==> src/rtl/fetch_pkg.sv <==
// Shared types and constants for the instruction-fetch front end.
package fetch_pkg;

    typedef enum logic [1:0] {
        IDLE  = 2'd0,
        FETCH = 2'd1,
        DROP  = 2'd2
    } fetch_state_t;

    localparam int unsigned PC_STEP = 4;

endpackage

==> src/rtl/fetch_if.sv <==
// Fetch-unit handshake bundle: run/redirect control, imem req/ack bus, decode-side queue head.
interface fetch_if #(
    parameter int unsigned ADDRESS_WIDTH = 32,
    parameter int unsigned DATA_WIDTH    = 32
);

    logic                     trigger;
    logic                     redirect;
    logic [ADDRESS_WIDTH-1:0] redirect_pc;
    logic                     imem_req;
    logic [ADDRESS_WIDTH-1:0] imem_addr;
    logic                     imem_ack;
    logic [DATA_WIDTH-1:0]    imem_rdata;
    logic                     id_valid;
    logic                     id_ready;
    logic [DATA_WIDTH-1:0]    id_instr;
    logic [ADDRESS_WIDTH-1:0] id_pc;

    modport master (
        input  trigger, redirect, redirect_pc, imem_ack, imem_rdata, id_ready,
        output imem_req, imem_addr, id_valid, id_instr, id_pc
    );

    modport slave (
        output trigger, redirect, redirect_pc, imem_ack, imem_rdata, id_ready,
        input  imem_req, imem_addr, id_valid, id_instr, id_pc
    );

endinterface

==> src/rtl/fetch_queue.sv <==
// Circular buffer of fetched {pc, instr} words; flush clears pointers and count only.
module fetch_queue #(
    parameter int unsigned DEPTH = 2,
    parameter int unsigned WIDTH = 64
) (
    input  logic                   clk,
    input  logic                   rst,
    input  logic                   push,
    input  logic [WIDTH-1:0]       push_data,
    input  logic                   pop,
    input  logic                   flush,
    output logic [$clog2(DEPTH):0] count,
    output logic [WIDTH-1:0]       head
);

    localparam int unsigned PW = $clog2(DEPTH);
    localparam int unsigned CW = PW + 1;

    logic [WIDTH-1:0] mem [DEPTH];
    logic [PW-1:0]    wr_ptr;
    logic [PW-1:0]    rd_ptr;
    logic             do_push;
    logic             do_pop;

    always_comb begin
        do_pop  = pop && (count != '0);
        do_push = push && ((count != CW'(DEPTH)) || do_pop);
    end

    always_ff @(posedge clk or posedge rst) begin
        if (rst) begin
            count  <= '0;
            wr_ptr <= '0;
            rd_ptr <= '0;
            for (int unsigned i = 0; i < DEPTH; i++) begin
                mem[i] <= '0;
            end
        end else if (flush) begin
            count  <= '0;
            wr_ptr <= '0;
            rd_ptr <= '0;
        end else begin
            if (do_push) begin
                mem[wr_ptr] <= push_data;
                wr_ptr      <= wr_ptr + 1'b1;
            end
            if (do_pop) begin
                rd_ptr <= rd_ptr + 1'b1;
            end
            case ({do_push, do_pop})
                2'b10:   count <= count + 1'b1;
                2'b01:   count <= count - 1'b1;
                default: count <= count;
            endcase
        end
    end

    assign head = mem[rd_ptr];

endmodule

==> src/rtl/fetch_unit.sv <==
// Instruction-fetch front end: PC register, imem req/ack sequencing, redirect/drop handling.
module fetch_unit
    import fetch_pkg::*;
#(
    parameter int unsigned              ADDRESS_WIDTH = 32,
    parameter int unsigned              DATA_WIDTH    = 32,
    parameter int unsigned              QUEUE_DEPTH   = 2,
    parameter logic [ADDRESS_WIDTH-1:0] RESET_PC      = '0
) (
    input  logic     clk,
    input  logic     rst,
    fetch_if.master  bus
);

    localparam int unsigned CW = $clog2(QUEUE_DEPTH) + 1;

    fetch_state_t                     state;
    fetch_state_t                     state_next;
    fetch_state_t                     resume;
    logic [ADDRESS_WIDTH-1:0]         pc;
    logic [ADDRESS_WIDTH-1:0]         pc_next;
    logic [ADDRESS_WIDTH-1:0]         drop_addr;
    logic [ADDRESS_WIDTH-1:0]         drop_addr_next;
    logic [ADDRESS_WIDTH-1:0]         redirect_target;
    logic [CW-1:0]                    count;
    logic [ADDRESS_WIDTH+DATA_WIDTH-1:0] head;
    logic                             req;
    logic                             ack_hit;
    logic                             push;
    logic                             flush;

    assign req             = ((state == FETCH) && (count < CW'(QUEUE_DEPTH))) || (state == DROP);
    assign ack_hit         = req && bus.imem_ack;
    assign redirect_target = bus.redirect_pc & ~ADDRESS_WIDTH'(3);

    assign bus.imem_req  = req;
    assign bus.imem_addr = (state == DROP) ? drop_addr : pc;
    assign bus.id_valid  = (count != '0);
    assign bus.id_pc     = head[ADDRESS_WIDTH+DATA_WIDTH-1:DATA_WIDTH];
    assign bus.id_instr  = head[DATA_WIDTH-1:0];

    always_comb begin
        state_next     = state;
        pc_next        = pc;
        drop_addr_next = drop_addr;
        push           = 1'b0;
        flush          = 1'b0;
        resume         = bus.trigger ? FETCH : IDLE;

        if (bus.redirect) begin
            flush   = 1'b1;
            pc_next = redirect_target;
            // In DROP the outstanding read is already doomed; only its ack lets us leave.
            if (state == DROP) begin
                if (ack_hit) begin
                    state_next = resume;
                end
            end else if (req && !bus.imem_ack) begin
                drop_addr_next = pc;
                state_next     = DROP;
            end else begin
                state_next = resume;
            end
        end else begin
            unique case (state)
                IDLE: begin
                    if (bus.trigger) begin
                        state_next = FETCH;
                    end
                end
                FETCH: begin
                    if (ack_hit) begin
                        push    = 1'b1;
                        pc_next = pc + ADDRESS_WIDTH'(PC_STEP);
                    end
                    if (!bus.trigger && (ack_hit || !req)) begin
                        state_next = IDLE;
                    end
                end
                DROP: begin
                    if (ack_hit) begin
                        state_next = resume;
                    end
                end
                default: state_next = IDLE;
            endcase
        end
    end

    always_ff @(posedge clk or posedge rst) begin
        if (rst) begin
            state     <= IDLE;
            pc        <= RESET_PC;
            drop_addr <= '0;
        end else begin
            state     <= state_next;
            pc        <= pc_next;
            drop_addr <= drop_addr_next;
        end
    end

    fetch_queue #(
        .DEPTH (QUEUE_DEPTH),
        .WIDTH (ADDRESS_WIDTH + DATA_WIDTH)
    ) u_queue (
        .clk       (clk),
        .rst       (rst),
        .push      (push),
        .push_data ({pc, bus.imem_rdata}),
        .pop       (bus.id_ready),
        .flush     (flush),
        .count     (count),
        .head      (head)
    );

endmodule
==> src/flat_wrapper.sv <==
// flat-port wrapper written by rule: the top's interface ports become plain ports
module fetch_unit_flat import fetch_pkg::*;
#(
    parameter int unsigned              ADDRESS_WIDTH = 32,
    parameter int unsigned              DATA_WIDTH    = 32,
    parameter int unsigned              QUEUE_DEPTH   = 2,
    parameter logic [ADDRESS_WIDTH-1:0] RESET_PC      = '0
)
  (clk, rst, bus_trigger, bus_redirect, bus_redirect_pc, bus_imem_ack, bus_imem_rdata, bus_id_ready, bus_imem_req, bus_imem_addr, bus_id_valid, bus_id_instr, bus_id_pc);
  fetch_if #(.ADDRESS_WIDTH(ADDRESS_WIDTH), .DATA_WIDTH(DATA_WIDTH)) bus_i ();
  input  logic clk;
  input  logic rst;
  input wire logic [$bits(bus_i.trigger)-1:0] bus_trigger;
  input wire logic [$bits(bus_i.redirect)-1:0] bus_redirect;
  input wire logic [$bits(bus_i.redirect_pc)-1:0] bus_redirect_pc;
  input wire logic [$bits(bus_i.imem_ack)-1:0] bus_imem_ack;
  input wire logic [$bits(bus_i.imem_rdata)-1:0] bus_imem_rdata;
  input wire logic [$bits(bus_i.id_ready)-1:0] bus_id_ready;
  output wire logic [$bits(bus_i.imem_req)-1:0] bus_imem_req;
  output wire logic [$bits(bus_i.imem_addr)-1:0] bus_imem_addr;
  output wire logic [$bits(bus_i.id_valid)-1:0] bus_id_valid;
  output wire logic [$bits(bus_i.id_instr)-1:0] bus_id_instr;
  output wire logic [$bits(bus_i.id_pc)-1:0] bus_id_pc;
  assign bus_i.trigger = bus_trigger;
  assign bus_i.redirect = bus_redirect;
  assign bus_i.redirect_pc = bus_redirect_pc;
  assign bus_i.imem_ack = bus_imem_ack;
  assign bus_i.imem_rdata = bus_imem_rdata;
  assign bus_i.id_ready = bus_id_ready;
  assign bus_imem_req = bus_i.imem_req;
  assign bus_imem_addr = bus_i.imem_addr;
  assign bus_id_valid = bus_i.id_valid;
  assign bus_id_instr = bus_i.id_instr;
  assign bus_id_pc = bus_i.id_pc;
  fetch_unit #(.ADDRESS_WIDTH(ADDRESS_WIDTH), .DATA_WIDTH(DATA_WIDTH), .QUEUE_DEPTH(QUEUE_DEPTH), .RESET_PC(RESET_PC)) u_core (.clk(clk), .rst(rst), .bus(bus_i));
endmodule
==> config.mk <==
export PLATFORM = asap7
export DESIGN_NAME = fetch_unit_flat
export DESIGN_NICKNAME = d
export VERILOG_FILES = /design/src/rtl/fetch_pkg.sv /design/src/rtl/fetch_if.sv /design/src/rtl/fetch_queue.sv /design/src/rtl/fetch_unit.sv /design/src/flat_wrapper.sv
export SDC_FILE = /design/constraint.sdc
export NUM_CORES = 1
export LEC_CHECK = 0
export BUFFER_PORTS_ARGS = -buffer_cell BUFx2_ASAP7_75t_R
export CORE_ASPECT_RATIO = 1.2
export CORE_MARGIN = 0.75
export CORE_UTILIZATION = 50
export CORNER = BC
export DETAILED_ROUTE_END_ITERATION = 16
export HOLD_SLACK_MARGIN = 2.0
export MAX_ROUTING_LAYER = M5
export PLACE_DENSITY = 0.75
export SLEW_MARGIN = 20
export SYNTH_ARGS = -nofsm -noshare
export SYNTH_HDL_FRONTEND = slang
export SYNTH_SLANG_ARGS = --single-unit
==> constraint.sdc <==
# times in ps, capacitances in fF
create_clock -name clk -period 525 [get_ports clk]
set_input_delay 157.5 -clock clk [delete_from_list [all_inputs] [get_ports clk]]
set_output_delay 157.5 -clock clk [all_outputs]
set_load 2 [all_outputs]
== Yosys cells after proc, flatten, opt, wreduce, memory -nomap -nowiden ==
Cells that the tools add are included.

* Add/subtract/negate cells: 5
* Multiply operators: 0
* Divide/modulo/power cells: 0
* $lt $le $gt $ge: 4
* Eq/ne operators: 7
* Shift-type cells: 0
* Muxes and demuxes: 28
* Bitwise gates (word level): 4
* Reduce and logical (&&, ||, !) cells: 24

{| class="wikitable"
|+ Operators with widths
! cell !! number
|-
| 64-bit 2-to-1 mux || 4
|-
| 128-bit bitwise mux || 1
|-
| 32-bit 2-to-1 mux || 4
|-
| 64-bit demux with 1-bit select || 1
|-
| 32-bit by 3-bit adder with 32-bit output (second input constant) || 1
|-
| 2-bit 2-to-1 mux || 7
|-
| 2-bit nonzero test || 5
|-
| 1-bit 2-to-1 mux || 9
|-
| 1-bit logical AND || 7
|-
| 3-bit inequality test (second input constant) || 2
|-
| 2-bit one-hot mux with 3 select lines || 1
|-
| 2-bit AND reduction || 3
|-
| 2-bit by 1-bit == test with 1-bit output (second input constant) || 2
|-
| 2-bit == test (second input constant) || 2
|-
| 2-bit greater-or-equal comparator (second input constant) || 2
|-
| 1-bit inverter with 2-bit output || 2
|-
| 2-bit one-hot mux with 2 select lines || 1
|-
| 1-bit zero test || 3
|-
| 1-bit logical OR || 3
|-
| 3-bit AND reduction || 1
|-
| 3-bit nonzero test || 1
|-
| 1-bit adder (second input constant) || 2
|-
| 2-bit by 1-bit adder with 2-bit output (second input constant) || 1
|-
| 2-bit zero test || 1
|-
| 5 further kinds || 6
|}

* Register bits: 198
* Latch bits: 0
* RAM bits: 0
* Memory bits (read-only): 0
* Bits of input ports: 70
* Output and inout port bits: 98
* Memories kept: 0

== Depth between registers and ports, before layout ==
Gate-level depths: netlist of run 1.

* Depth in word-level cells: 11
* Mapped depth: 8
* Gate-level depth less buffers: 5

== Modules after synthesis ==
A second synthesis of run 1 with hierarchy kept.

* Cells, all modules: 1,144
* Area, all modules: 157.624 um^2

{| class="wikitable"
|+ Modules (own cells, without submodules)
! module !! times used !! cells an instance !! area each (um^2) !! sequential area each (um^2)
|-
| fetch_queue || 1 || 733 || 100.806 || 50.039
|-
| fetch_unit || 1 || 411 || 56.818 || 23.503
|}

== Worst setup path after synthesis of run 1 ==
No wires, ideal clock.

* Path type: input-to-reg
* Start point: input port bus_imem_ack
* End point: register u_core.u_queue.mem[100] (netlist name)
* Setup time: 15.2 ps
* Data arrival time: 307.7 ps
* Required time: 509.8 ps
* Slack: 202.1 ps
* Stages: 7
* Cell sequence: INVx1 OR3x1 OR3x1 BUFx2 BUFx2 BUFx2 AOI21x1

* Cells in the longest elaborated chain, start to end: 6

{| class="wikitable"
|+ RTL lines
! item !! line !! text
|-
| from (decl) || flat_wrapper.sv:16 || <nowiki>input wire logic [$bits(bus_i.imem_ack)-1:0] bus_imem_ack;</nowiki>
|-
| 1-bit logical AND || fetch_unit.sv:33 || <nowiki>assign ack_hit = req && bus.imem_ack;</nowiki>
|-
| 1-bit 2-to-1 mux || fetch_unit.sv:72 || <nowiki>if (ack_hit) begin</nowiki>
|-
| 1-bit 2-to-1 mux || fetch_unit.sv:65 || <nowiki>unique case (state)</nowiki>
|-
| 1-bit 2-to-1 mux || fetch_unit.sv:50 || <nowiki>if (bus.redirect) begin</nowiki>
|-
| 1-bit logical AND || fetch_queue.sv:27 || <nowiki>do_push = push && ((count != CW'(DEPTH)) || do_pop);</nowiki>
|-
| 2-bit AND reduction (no line) || n/a ||
|-
| to (signal, indexed assignment) || fetch_queue.sv:44 || <nowiki>mem[wr_ptr] <= push_data;</nowiki>
|-
| to (decl) || fetch_queue.sv:19 || <nowiki>logic [WIDTH-1:0] mem [DEPTH];</nowiki>
|}

Every way passes these cells.
A chain may end at the register's enable or synchronous reset.

== Final worst setup path of run 1 ==
* Start point: register u_core.state[1]
* End point: output port bus_imem_addr[2]

* Cells in the longest elaborated chain, start to end: 2

{| class="wikitable"
|+ RTL lines
! item !! line !! text
|-
| from (decl) || fetch_unit.sv:17 || <nowiki>fetch_state_t state;</nowiki>
|-
| from (signal assigned) || fetch_unit.sv:96 || <nowiki>state <= state_next;</nowiki>
|-
| 2-bit == test || fetch_unit.sv:37 || <nowiki>assign bus.imem_addr = (state == DROP) ? drop_addr : pc;</nowiki>
|-
| 32-bit 2-to-1 mux || fetch_unit.sv:37 ||
|-
| to (decl) || flat_wrapper.sv:20 || <nowiki>output wire logic [$bits(bus_i.imem_addr)-1:0] bus_imem_addr;</nowiki>
|}

Every way passes these cells.

==> results.json, run 1 <==
{
  "outcome": "finished clean",
  "cts_root_buffer": "BUFx4",
  "yosysMostFrequentCell": "DFFASRHQNx1",
  "r2r-end": "u_core.u_queue.mem[43]",
  "cts_hold_buf": 0,
  "clk_latency_ps": 64,
  "postPlaceCellArea_sq_um": 168.3,
  "nets": 1395,
  "synth_area_leader_cell": "DFFASRHQNx1",
  "multi_input_area_sq_um": 66.75,
  "postLayoutCellArea_sq_um": 173.5,
  "yosys_register_bits": 190,
  "fin_cells": 1475,
  "cp_common_cell": "BUFx3",
  "dr_total_vias": 10130,
  "tns_ps": 0,
  "drtPass1Iterations": 4,
  "cp_slowest_stage_delay_ps": 49,
  "timing.final.hold_violations": 0,
  "synth_cell_types": 30,
  "relSlewSlack_pct": 45.36,
  "cap_violations": 0,
  "place_inst": 1444,
  "via_per_inst": 6.864,
  "routedWlPerCell_um": 1.963,
  "synthesis.area_sq_um": 149.6,
  "setup_ws_ps": 97.84,
  "reg2reg_depth": 6,
  "core_sq_um": 293.8,
  "syn_area_per_cell_sq_um": 0.1447,
  "worstPathCellList": "INVx1 -> BUFx3 -> NAND2x1 -> BUFx3 -> AOI21x1 -> BUFx2",
  "dieArea_sq_um": 353.5,
  "grt_use_total_pct": 13.12,
  "whs_ps": 39.63,
  "gp_congestion": 0.6033,
  "synth_common_cells": "190 x DFFASRHQNx1, 166 x OA21x2, 135 x NAND2x1, 93 x BUFx2, 88 x AOI21x1",
  "rr_startpoint": "u_core.state[0]",
  "worstPathArrival_ps": 270,
  "yosys-top-cells-area": "DFFASRHQNx1 48%, OA21x2 11%, NAND2x1 7.9%",
  "crit_fanout": 33,
  "die_h_um": 20.45,
  "cts-resized-gates": 0,
  "dp_hpwl_mm": 2.001,
  "cts_setup_buffers": 0,
  "fillCellCount": 1622,
  "slowest_stage": "BUFx3",
  "place.port_buffers": 161,
  "grt.overflow.total": 0,
  "synth_top_area_share_pct": 48.15,
  "ys_warn_count": 1,
  "wirelength_mm": 2.896,
  "clock_path_buffers": 2,
  "cts_sinks": 190,
  "rsz0062_at_grt": "false",
  "leakage_nw": 87.73,
  "die_w_um": 17.29,
  "final.min_clock_period_ps": 427.2,
  "finalMaxSlewViolations": 0,
  "start_util_pct": 50.92,
  "postSynthCellCount": 1034,
  "cts_htree_levels": 4,
  "crit_start": "u_core.state[1]",
  "ios": 168,
  "ir_worst_vdd_uv": 3992,
  "syn_to_final_growth_pct": 15.99,
  "reg2reg_slack_ps": 226,
  "start_kind": "flip-flop",
  "worstMarginPinSlew_ps": 174.8,
  "cp.required_ps": 368,
  "skew_ps": 4.362,
  "antenna_left": 0,
  "place_ws_ps": 131.3,
  "power_mw": 2.100,
  "ys.flop_type": "DFFASRHQNx1",
  "worstSetupPathType": "reg -> out",
  "hold_path_class": "reg -> reg",
  "fp-row-count": 69,
  "grt_pass1_wl_mm": 4.615,
  "grt_pass1_vias": 9172,
  "fmax_mhz": 2341,
  "post-route-period-util_pct": 81.36,
  "endpoint": "bus_imem_addr[2]",
  "cts_tree": "done",
  "synth-async-reset-ratio_pct": 100.0,
  "cp-end-kind": "output pin",
  "cts_buffers": 17,
  "regArea_sq_um": 72.03,
  "drt-initial-drc-count": 208,
  "setup_violations": 0,
  "drive_above_1_share_pct": 39.12,
  "utilization_pct": 59.07,
  "grt_max_degree": 87,
  "path_clk_slew_ps": 15,
  "powerDensity_nw_per_um2": 12100,
  "drc": 0,
  "num_antenna_cells": 0,
  "ys_seq_area_share_pct": 48.15
}
==> logic make-up (layout without fill, tap and decap cells) <==
| kind of cell | Yosys count | after routing | share of synthesized area, % |
|---|---|---|---|
| buf+inv | 173 | 284 | 7.193 |
| compound gates | 302 | 302 | 21.77 |
| other cells | 2 | 194 | 0.05848 |
| simple gates | 348 | 348 | 20.79 |
| flops | 190 | 190 | 48.15 |
| xor+xnor | 19 | 19 | 2.037 |
==> cell type report <==
type	instances	area share (%)
flip-flops and latches	190	41.51
multi-input cells	669	38.47
repair buffers	180	7.957
tie cells	194	4.890
clock buffers	24	2.655
well taps	138	2.319
inverters	73	1.857
clock inverters	7	0.3445
==> flip-flops by register name, summed over array words and instances, names as in the netlist <==
signal                 flops
u_core.u_queue.mem       124
u_core.drop_addr          30
u_core.pc                 30
u_core.state               2
u_core.u_queue.count       2
u_core.u_queue.rd_ptr      1
u_core.u_queue.wr_ptr      1
==> routing by layer <==
layer | GRT usage [%] | vias to the layer above | routed length, um
M1 | - | 3763 | -
M2 | 24.50 | 5669 | 1105
M3 | 20.03 | 592 | 1432
M4 | 2.409 | 101 | 265
M5 | 2.555 | 0 | 91
M6 | - | 0 | 0
M7 | - | - | 0
==> worst min-delay path by stage <==
stage / start / to / depth (start not counted)
finish: u_core.u_queue.mem[118] / u_core.u_queue.mem[118] / 1
global placement: u_core.u_queue.mem[105] / u_core.u_queue.mem[105] / 1
CTS: u_core.u_queue.mem[108] / u_core.u_queue.mem[108] / 1
global route: u_core.u_queue.mem[117] / u_core.u_queue.mem[117] / 1
detailed placement: u_core.u_queue.mem[108] / u_core.u_queue.mem[108] / 1
floorplan: u_core.u_queue.mem[101] / u_core.u_queue.mem[101] / 1
==> worst max-delay path, delay by kind of cell, from the launching register on <==
kind	cells	cell delay [ps]
simple gates	1	19
compound gates	1	16
buf+inv	4	112
flops	1	48
==> placed cells by master (no fill, tap or decap), types with 15 or more instances in the layout <==
master	n
AND2x2	82
DFFASRHQNx1	190
AO21x1	25
OR4x1	15
NAND2x1	135
BUFx10	16
OR3x1	21
AND3x1	40
AOI21x1	88
INVx1	72
OR2x2	34
OA21x2	166
BUFx2	162
TIEHIx1	190
==> power by group <==
part | internal [mW] | switching (mW)
logic | 0.401 | 0.325
registers | 0.796 | 0.128
clock network | 0.249 | 0.200
Power figures use the tool's default switching activity.
==> run 2: changes to the inputs <==
--- a/config.mk
+++ b/config.mk
@@ -5,6 +5,7 @@
 export SDC_FILE = /design/constraint.sdc
 export NUM_CORES = 1
 export LEC_CHECK = 0
+export ABC_AREA = 1
 export BUFFER_PORTS_ARGS = -buffer_cell BUFx2_ASAP7_75t_R
 export CORE_ASPECT_RATIO = 1.2
 export CORE_MARGIN = 0.75
@@ -13,7 +14,7 @@
 export DETAILED_ROUTE_END_ITERATION = 16
 export HOLD_SLACK_MARGIN = 2.0
 export MAX_ROUTING_LAYER = M5
-export PLACE_DENSITY = 0.75
+export PLACE_DENSITY = 0.73
 export SLEW_MARGIN = 20
 export SYNTH_ARGS = -nofsm -noshare
 export SYNTH_HDL_FRONTEND = slang
==> constraint.sdc (replaced) <==
# times in ps, capacitances in fF
create_clock -name clk -period 450 [get_ports clk]
set_input_delay 135 -clock clk [delete_from_list [all_inputs] [get_ports clk]]
set_output_delay 135 -clock clk [all_outputs]
set_load 2 [all_outputs]
==> results.json, run 2 <==
{
  "cap_violations": 0,
  "grt.overflow.total": 0,
  "grt_pass1_wl_mm": 4.842,
  "yosys-top-cells-area": "DFFASRHQNx1 47%, NOR2x1 11%, AO21x1 11%",
  "swShare_pct": 36.90,
  "crit_fanout": 27,
  "synth_top_area_share_pct": 47.27,
  "cp-end-kind": "output pin",
  "dp_hpwl_mm": 2.078,
  "relSlewSlack_pct": 46.65,
  "reg_top3": "u_core.u_queue.mem: 124 flops, u_core.drop_addr: 30 flops, u_core.pc: 30 flops",
  "r2r-end": "u_core.u_queue.mem[99]",
  "cts_hold_buf": 0,
  "cts-resized-gates": 0,
  "postSynthCellCount": 1105,
  "regArea_sq_um": 72.03,
  "leakage_nw": 81.51,
  "routedWlPerCell_um": 1.917,
  "path_buf_inv": 4,
  "crit_start": "u_core.state[0]",
  "drive_above_1_share_pct": 22.77,
  "drt-initial-drc-count": 256,
  "cts_root_buffer": "BUFx4",
  "place_inst": 1540,
  "drc": 0,
  "share_comb_of_total_power_pct": 44.4,
  "multi_input_area_sq_um": 68.96,
  "fmax_mhz": 2447,
  "fp-row-count": 70,
  "start_kind": "flip-flop",
  "clk_latency_ps": 65,
  "cts_buffers": 17,
  "yosys_register_bits": 190,
  "worstMarginPinSlew_ps": 170.7,
  "p_int_mw": 1.906,
  "postPlaceCellArea_sq_um": 172.4,
  "nets": 1489,
  "seqPwrFrac_pct": 39.4,
  "cts_tree": "done",
  "dr_wl_m4_um": 272,
  "outcome": "finished clean",
  "die_w_um": 17.44,
  "setup_violations": 0,
  "utilization_pct": 58.83,
  "core_sq_um": 301.1,
  "dr_total_vias": 10490,
  "timing.final.hold_violations": 0,
  "cts_setup_buffers": 0,
  "endpoint": "bus_imem_addr[2]",
  "layout_commonest_cell": "NOR2x1",
  "rsz0062_at_grt": "false",
  "grt_pass1_vias": 9650,
  "wirelength_mm": 3.013,
  "clock_path_buffers": 2,
  "gp_congestion": 0.5903,
  "finalMaxSlewViolations": 0,
  "reg2reg_depth": 8,
  "power_switching_mw": 1.114,
  "cts_htree_levels": 4,
  "top_register": "u_core.u_queue.mem",
  "m2_length_mm": 1.144,
  "die_h_um": 20.62,
  "drtPass1Iterations": 4,
  "route.m3.wl_mm": 1.528,
  "path_depth": 7,
  "path_clk_slew_ps": 16,
  "ios": 168,
  "ys.flop_type": "DFFASRHQNx1",
  "start_util_pct": 50.61,
  "yosysMostFrequentCell": "NOR2x1",
  "path_delay_family": "buffers and inverters",
  "synthesis.area_sq_um": 152.4,
  "fillCellCount": 1689,
  "worstPathArrival_ps": 274,
  "rr_startpoint": "u_core.state[0]",
  "skew_ps": 4.943,
  "p_clk_share_pct": 16.2,
  "worstSetupPathType": "reg -> out",
  "whs_ps": 44.20,
  "ys_seq_area_share_pct": 47.27,
  "antenna_left": 0,
  "synth_common_cells": "198 x NOR2x1, 194 x AO21x1, 190 x DFFASRHQNx1, 112 x INVx1, 109 x NAND2x1",
  "powerDensity_nw_per_um2": 17050,
  "cts_sinks": 190,
  "post-route-period-util_pct": 90.81,
  "synth_cell_types": 32,
  "final.min_clock_period_ps": 408.7,
  "place.port_buffers": 161,
  "largest_reg_flops": 124,
  "cp.required_ps": 315,
  "postLayoutCellArea_sq_um": 177.1,
  "ir_worst_vdd_uv": 6787,
  "cp_slowest_stage_delay_ps": 46,
  "num_antenna_cells": 0,
  "most-common-layout-cells": "198 x NOR2x1, 194 x AO21x1, 190 x DFFASRHQNx1, 190 x TIEHIx1, 165 x BUFx2",
  "reg2reg_slack_ps": 153,
  "syn_to_final_growth_pct": 16.25,
  "fin_cells": 1572,
  "tns_ps": 0,
  "synth-async-reset-ratio_pct": 100.0,
  "syn_area_per_cell_sq_um": 0.1379,
  "synth_area_leader_cell": "DFFASRHQNx1",
  "grt_max_degree": 83,
  "hold_path_class": "reg -> reg",
  "worstPathCellList": "INVx2 -> NOR2x1 -> INVx2 -> BUFx6f -> NOR2x1 -> AO21x1 -> BUFx2",
  "slowest_stage": "DFFASRHQNx1",
  "grt_use_total_pct": 13.44,
  "via_per_inst": 6.670,
  "ys_warn_count": 1,
  "dieArea_sq_um": 359.6
}
-- run 2: changes by cell type in the layout (fill, tap and decap cells not counted), sizes merged, moves of 26 or more --
cell / previous run / this run
NOR2: 6 / 202
AO21: 25 / 194
OA21: 166 / 66
AOI21: 88 / 8
AND2: 82 / 18
INV: 80 / 125
OR2: 34 / 0
OAI21: 13 / 39
-- run 2: power by group through the flow --
stage          clock, mW  combinational (mW)  sequential (mW)
3_5_place_dp           0                1.34             1.21
4_1_cts            0.496                1.34             1.19
2_1_floorplan          0                1.08             1.18
5_1_grt            0.515                1.40             1.21
3_3_place_gp           0                1.33             1.20
6_report           0.490                1.34             1.19
-- run 2: cells by family (layout without fill, tap and decap cells) --
group,after synthesis,count (layout),synth area share (%)
xor gates and xnor gates,13,13,1.368
buffers and inverters,191,326,7.425
AOI/OAI and AO/OA,332,332,21.62
and+or+nand+nor,377,377,22.27
DFF,190,190,47.27
other,2,194,0.05741
-- run 2: worst min-delay path by stage --
stage                       startpoint  slack (ps)  cells after the start                      end
2_1_floorplan  u_core.u_queue.count[0]          42                      1  u_core.u_queue.count[0]
3_3_place_gp   u_core.u_queue.count[0]          44                      1  u_core.u_queue.count[0]
3_5_place_dp   u_core.u_queue.count[0]          44                      1  u_core.u_queue.count[0]
4_1_cts        u_core.u_queue.count[0]          45                      1  u_core.u_queue.count[0]
5_1_grt        u_core.u_queue.count[0]          46                      1  u_core.u_queue.count[0]
6_report       u_core.u_queue.count[0]          44                      1  u_core.u_queue.count[0]
-- run 2: cell type report --
class                   instances  area share [%]
flip-flops and latches        190           40.66
clock inverters                 9          0.4198
tie cells                     194           4.791
multi-input cells             722           38.93
well taps                     140           2.305
clock buffers                  23           2.264
inverters                     116           2.930
repair buffers                178           7.696
-- run 2: metal layers --
metal  up-vias  global-route usage (%)  share of wire, %
M4          96                   2.321               9.0
M1        3975                       -                 -
M7           -                       -                 0
M2        5867                   24.71                38
M3         547                   21.35                51
M6           0                       -                 0
M5           0                   2.184               2.2
-- run 2: through the flow --
step	setup WS (ps)	power, mW
2_1_floorplan	140.3	2.261
3_3_place_gp	60.32	2.532
3_5_place_dp	59.13	2.544
4_1_cts	41.26	3.033
5_1_grt	32.22	3.125
6_report	41.34	3.020
==> run 3: changes to the inputs <==
--- a/config.mk
+++ b/config.mk
@@ -9,12 +9,12 @@
 export BUFFER_PORTS_ARGS = -buffer_cell BUFx2_ASAP7_75t_R
 export CORE_ASPECT_RATIO = 1.2
 export CORE_MARGIN = 0.75
-export CORE_UTILIZATION = 50
+export CORE_UTILIZATION = 58
 export CORNER = BC
 export DETAILED_ROUTE_END_ITERATION = 16
 export HOLD_SLACK_MARGIN = 2.0
 export MAX_ROUTING_LAYER = M5
-export PLACE_DENSITY = 0.73
+export PLACE_DENSITY = 0.82
 export SLEW_MARGIN = 20
 export SYNTH_ARGS = -nofsm -noshare
 export SYNTH_HDL_FRONTEND = slang
==> results.json, run 3 (same netlist as run 2, synthesis figures left out) <==
{
  "worstMarginPinSlew_ps": 257.5,
  "dp_hpwl_mm": 2.070,
  "timing.final.hold_violations": 0,
  "finalMaxSlewViolations": 0,
  "die_h_um": 19.26,
  "cts_buffers": 17,
  "drtPass1Iterations": 4,
  "cts_hold_buf": 0,
  "via_per_inst": 6.734,
  "routed.top_layer": "M5",
  "clk_latency_ps": 64,
  "reg_top3": "u_core.u_queue.mem: 124 flops, u_core.drop_addr: 30 flops, u_core.pc: 30 flops",
  "syn_to_final_growth_pct": 16.41,
  "cp.required_ps": 315,
  "postPlaceCellArea_sq_um": 172.2,
  "layout_commonest_cell": "NOR2x1",
  "num_antenna_cells": 0,
  "dr_total_vias": 10520,
  "power_mw": 3.047,
  "fillCellCount": 1399,
  "ir_worst_vdd_uv": 5407,
  "final.min_clock_period_ps": 411.1,
  "tns_ps": 0,
  "setup_ws_ps": 38.91,
  "nets": 1490,
  "cts_root_buffer": "BUFx4",
  "ios": 168,
  "worstPathArrival_ps": 276,
  "cts_setup_buffers": 0,
  "cp-end-kind": "output pin",
  "slowest_stage": "DFFASRHQNx1",
  "drt-initial-drc-count": 253,
  "post-route-period-util_pct": 91.35,
  "fin_cells": 1562,
  "leakage_nw": 82.19,
  "worstSetupPathType": "reg -> out",
  "path_delay_family": "buffers and inverters",
  "powerDensity_nw_per_um2": 17180,
  "most-common-layout-cells": "198 x NOR2x1, 194 x AO21x1, 190 x DFFASRHQNx1, 190 x TIEHIx1, 162 x BUFx2",
  "skew_ps": 5.343,
  "fmax_mhz": 2433,
  "rsz0062_at_grt": "false",
  "drc": 0,
  "outcome": "finished clean",
  "cts-resized-gates": 0,
  "drive_above_1_share_pct": 22.77,
  "whs_ps": 44.23,
  "routedWlPerCell_um": 1.896,
  "grt_use_total_pct": 15.24,
  "clock_path_buffers": 2,
  "cts_tree": "done",
  "utilization_pct": 68.56,
  "die_w_um": 16.30,
  "path_clk_slew_ps": 14,
  "place_inst": 1531,
  "place.port_buffers": 161,
  "grt_pass1_wl_mm": 4.736,
  "m2_length_mm": 1.044,
  "worstPathCellList": "INVx2 -> NOR2x1 -> INVx2 -> BUFx6f -> NOR2x1 -> AO21x1 -> BUFx2",
  "hold_path_class": "reg -> reg",
  "start_util_pct": 58.90,
  "path_buf_inv": 4,
  "top_register": "u_core.u_queue.mem",
  "crit_fanout": 27,
  "grt_max_degree": 100,
  "fp-row-count": 65,
  "dr_wl_m4_um": 315,
  "place_ws_ps": 78.59,
  "start_kind": "flip-flop",
  "largest_reg_flops": 124,
  "cts_htree_levels": 4,
  "route.m3.wl_mm": 1.527,
  "antenna_left": 0,
  "relSlewSlack_pct": 19.53,
  "gp_congestion": 0.6118,
  "wirelength_mm": 2.962,
  "grt.overflow.total": 0,
  "postLayoutCellArea_sq_um": 177.4,
  "cap_violations": 0,
  "cts_sinks": 190,
  "dieArea_sq_um": 313.8,
  "grt_pass1_vias": 9652,
  "core_sq_um": 258.7,
  "setup_violations": 0,
  "cp_slowest_stage_delay_ps": 46
}
==> run 3: cell types whose count changed in the layout (fill, tap and decap cells not counted) <==
cell / change
BUFx2: -3
BUFx12: +2
INVx3: -2
INVx5: +2
BUFx3: +1
BUFx8: -1
CKINVDCx5p33: +1
==> run 3: layer usage <==
layer,global-route usage [%],vias up
M1,-,3976
M2,27.82,5814
M3,24.41,639
M4,2.515,90
M5,2.597,0
M6,-,0
M7,-,-
==> run 3: path summary, 6_finish.rpt <==
check | startpoint | end | slack [ps] | cells after the start
setup / recovery | u_core.state[0] | bus_imem_addr[9] | 39 | 7
hold / removal | u_core.u_queue.count[0] | u_core.u_queue.count[0] | 44 | 1
setup reg to reg | u_core.u_queue.count[1] | u_core.u_queue.mem[93] | 139 | 6
hold reg to reg | u_core.u_queue.count[0] | u_core.u_queue.count[0] | 44 | 1
max in group asynchronous | rst | u_core.pc[30] | 242 | 3
min in group asynchronous | rst | u_core.u_queue.mem[7] | 78 | 2
==> run 3: cell type report <==
type	count	area, sq um	share of cell area [%]
flip-flops and latches	190	72.03	40.61
multi-input cells	722	68.96	38.88
repair buffers	179	13.72	7.735
inverters	116	5.190	2.926
tie cells	194	8.486	4.784
clock buffers	21	4.082	2.301
clock inverters	10	1.123	0.6329
well taps	130	3.791	2.137
==> run 3: where the power goes <==
part | internal [mW] | switching (mW)
sequential | 0.991 | 0.200
combinational | 0.665 | 0.680
clock | 0.267 | 0.244
total | 1.92 | 1.12
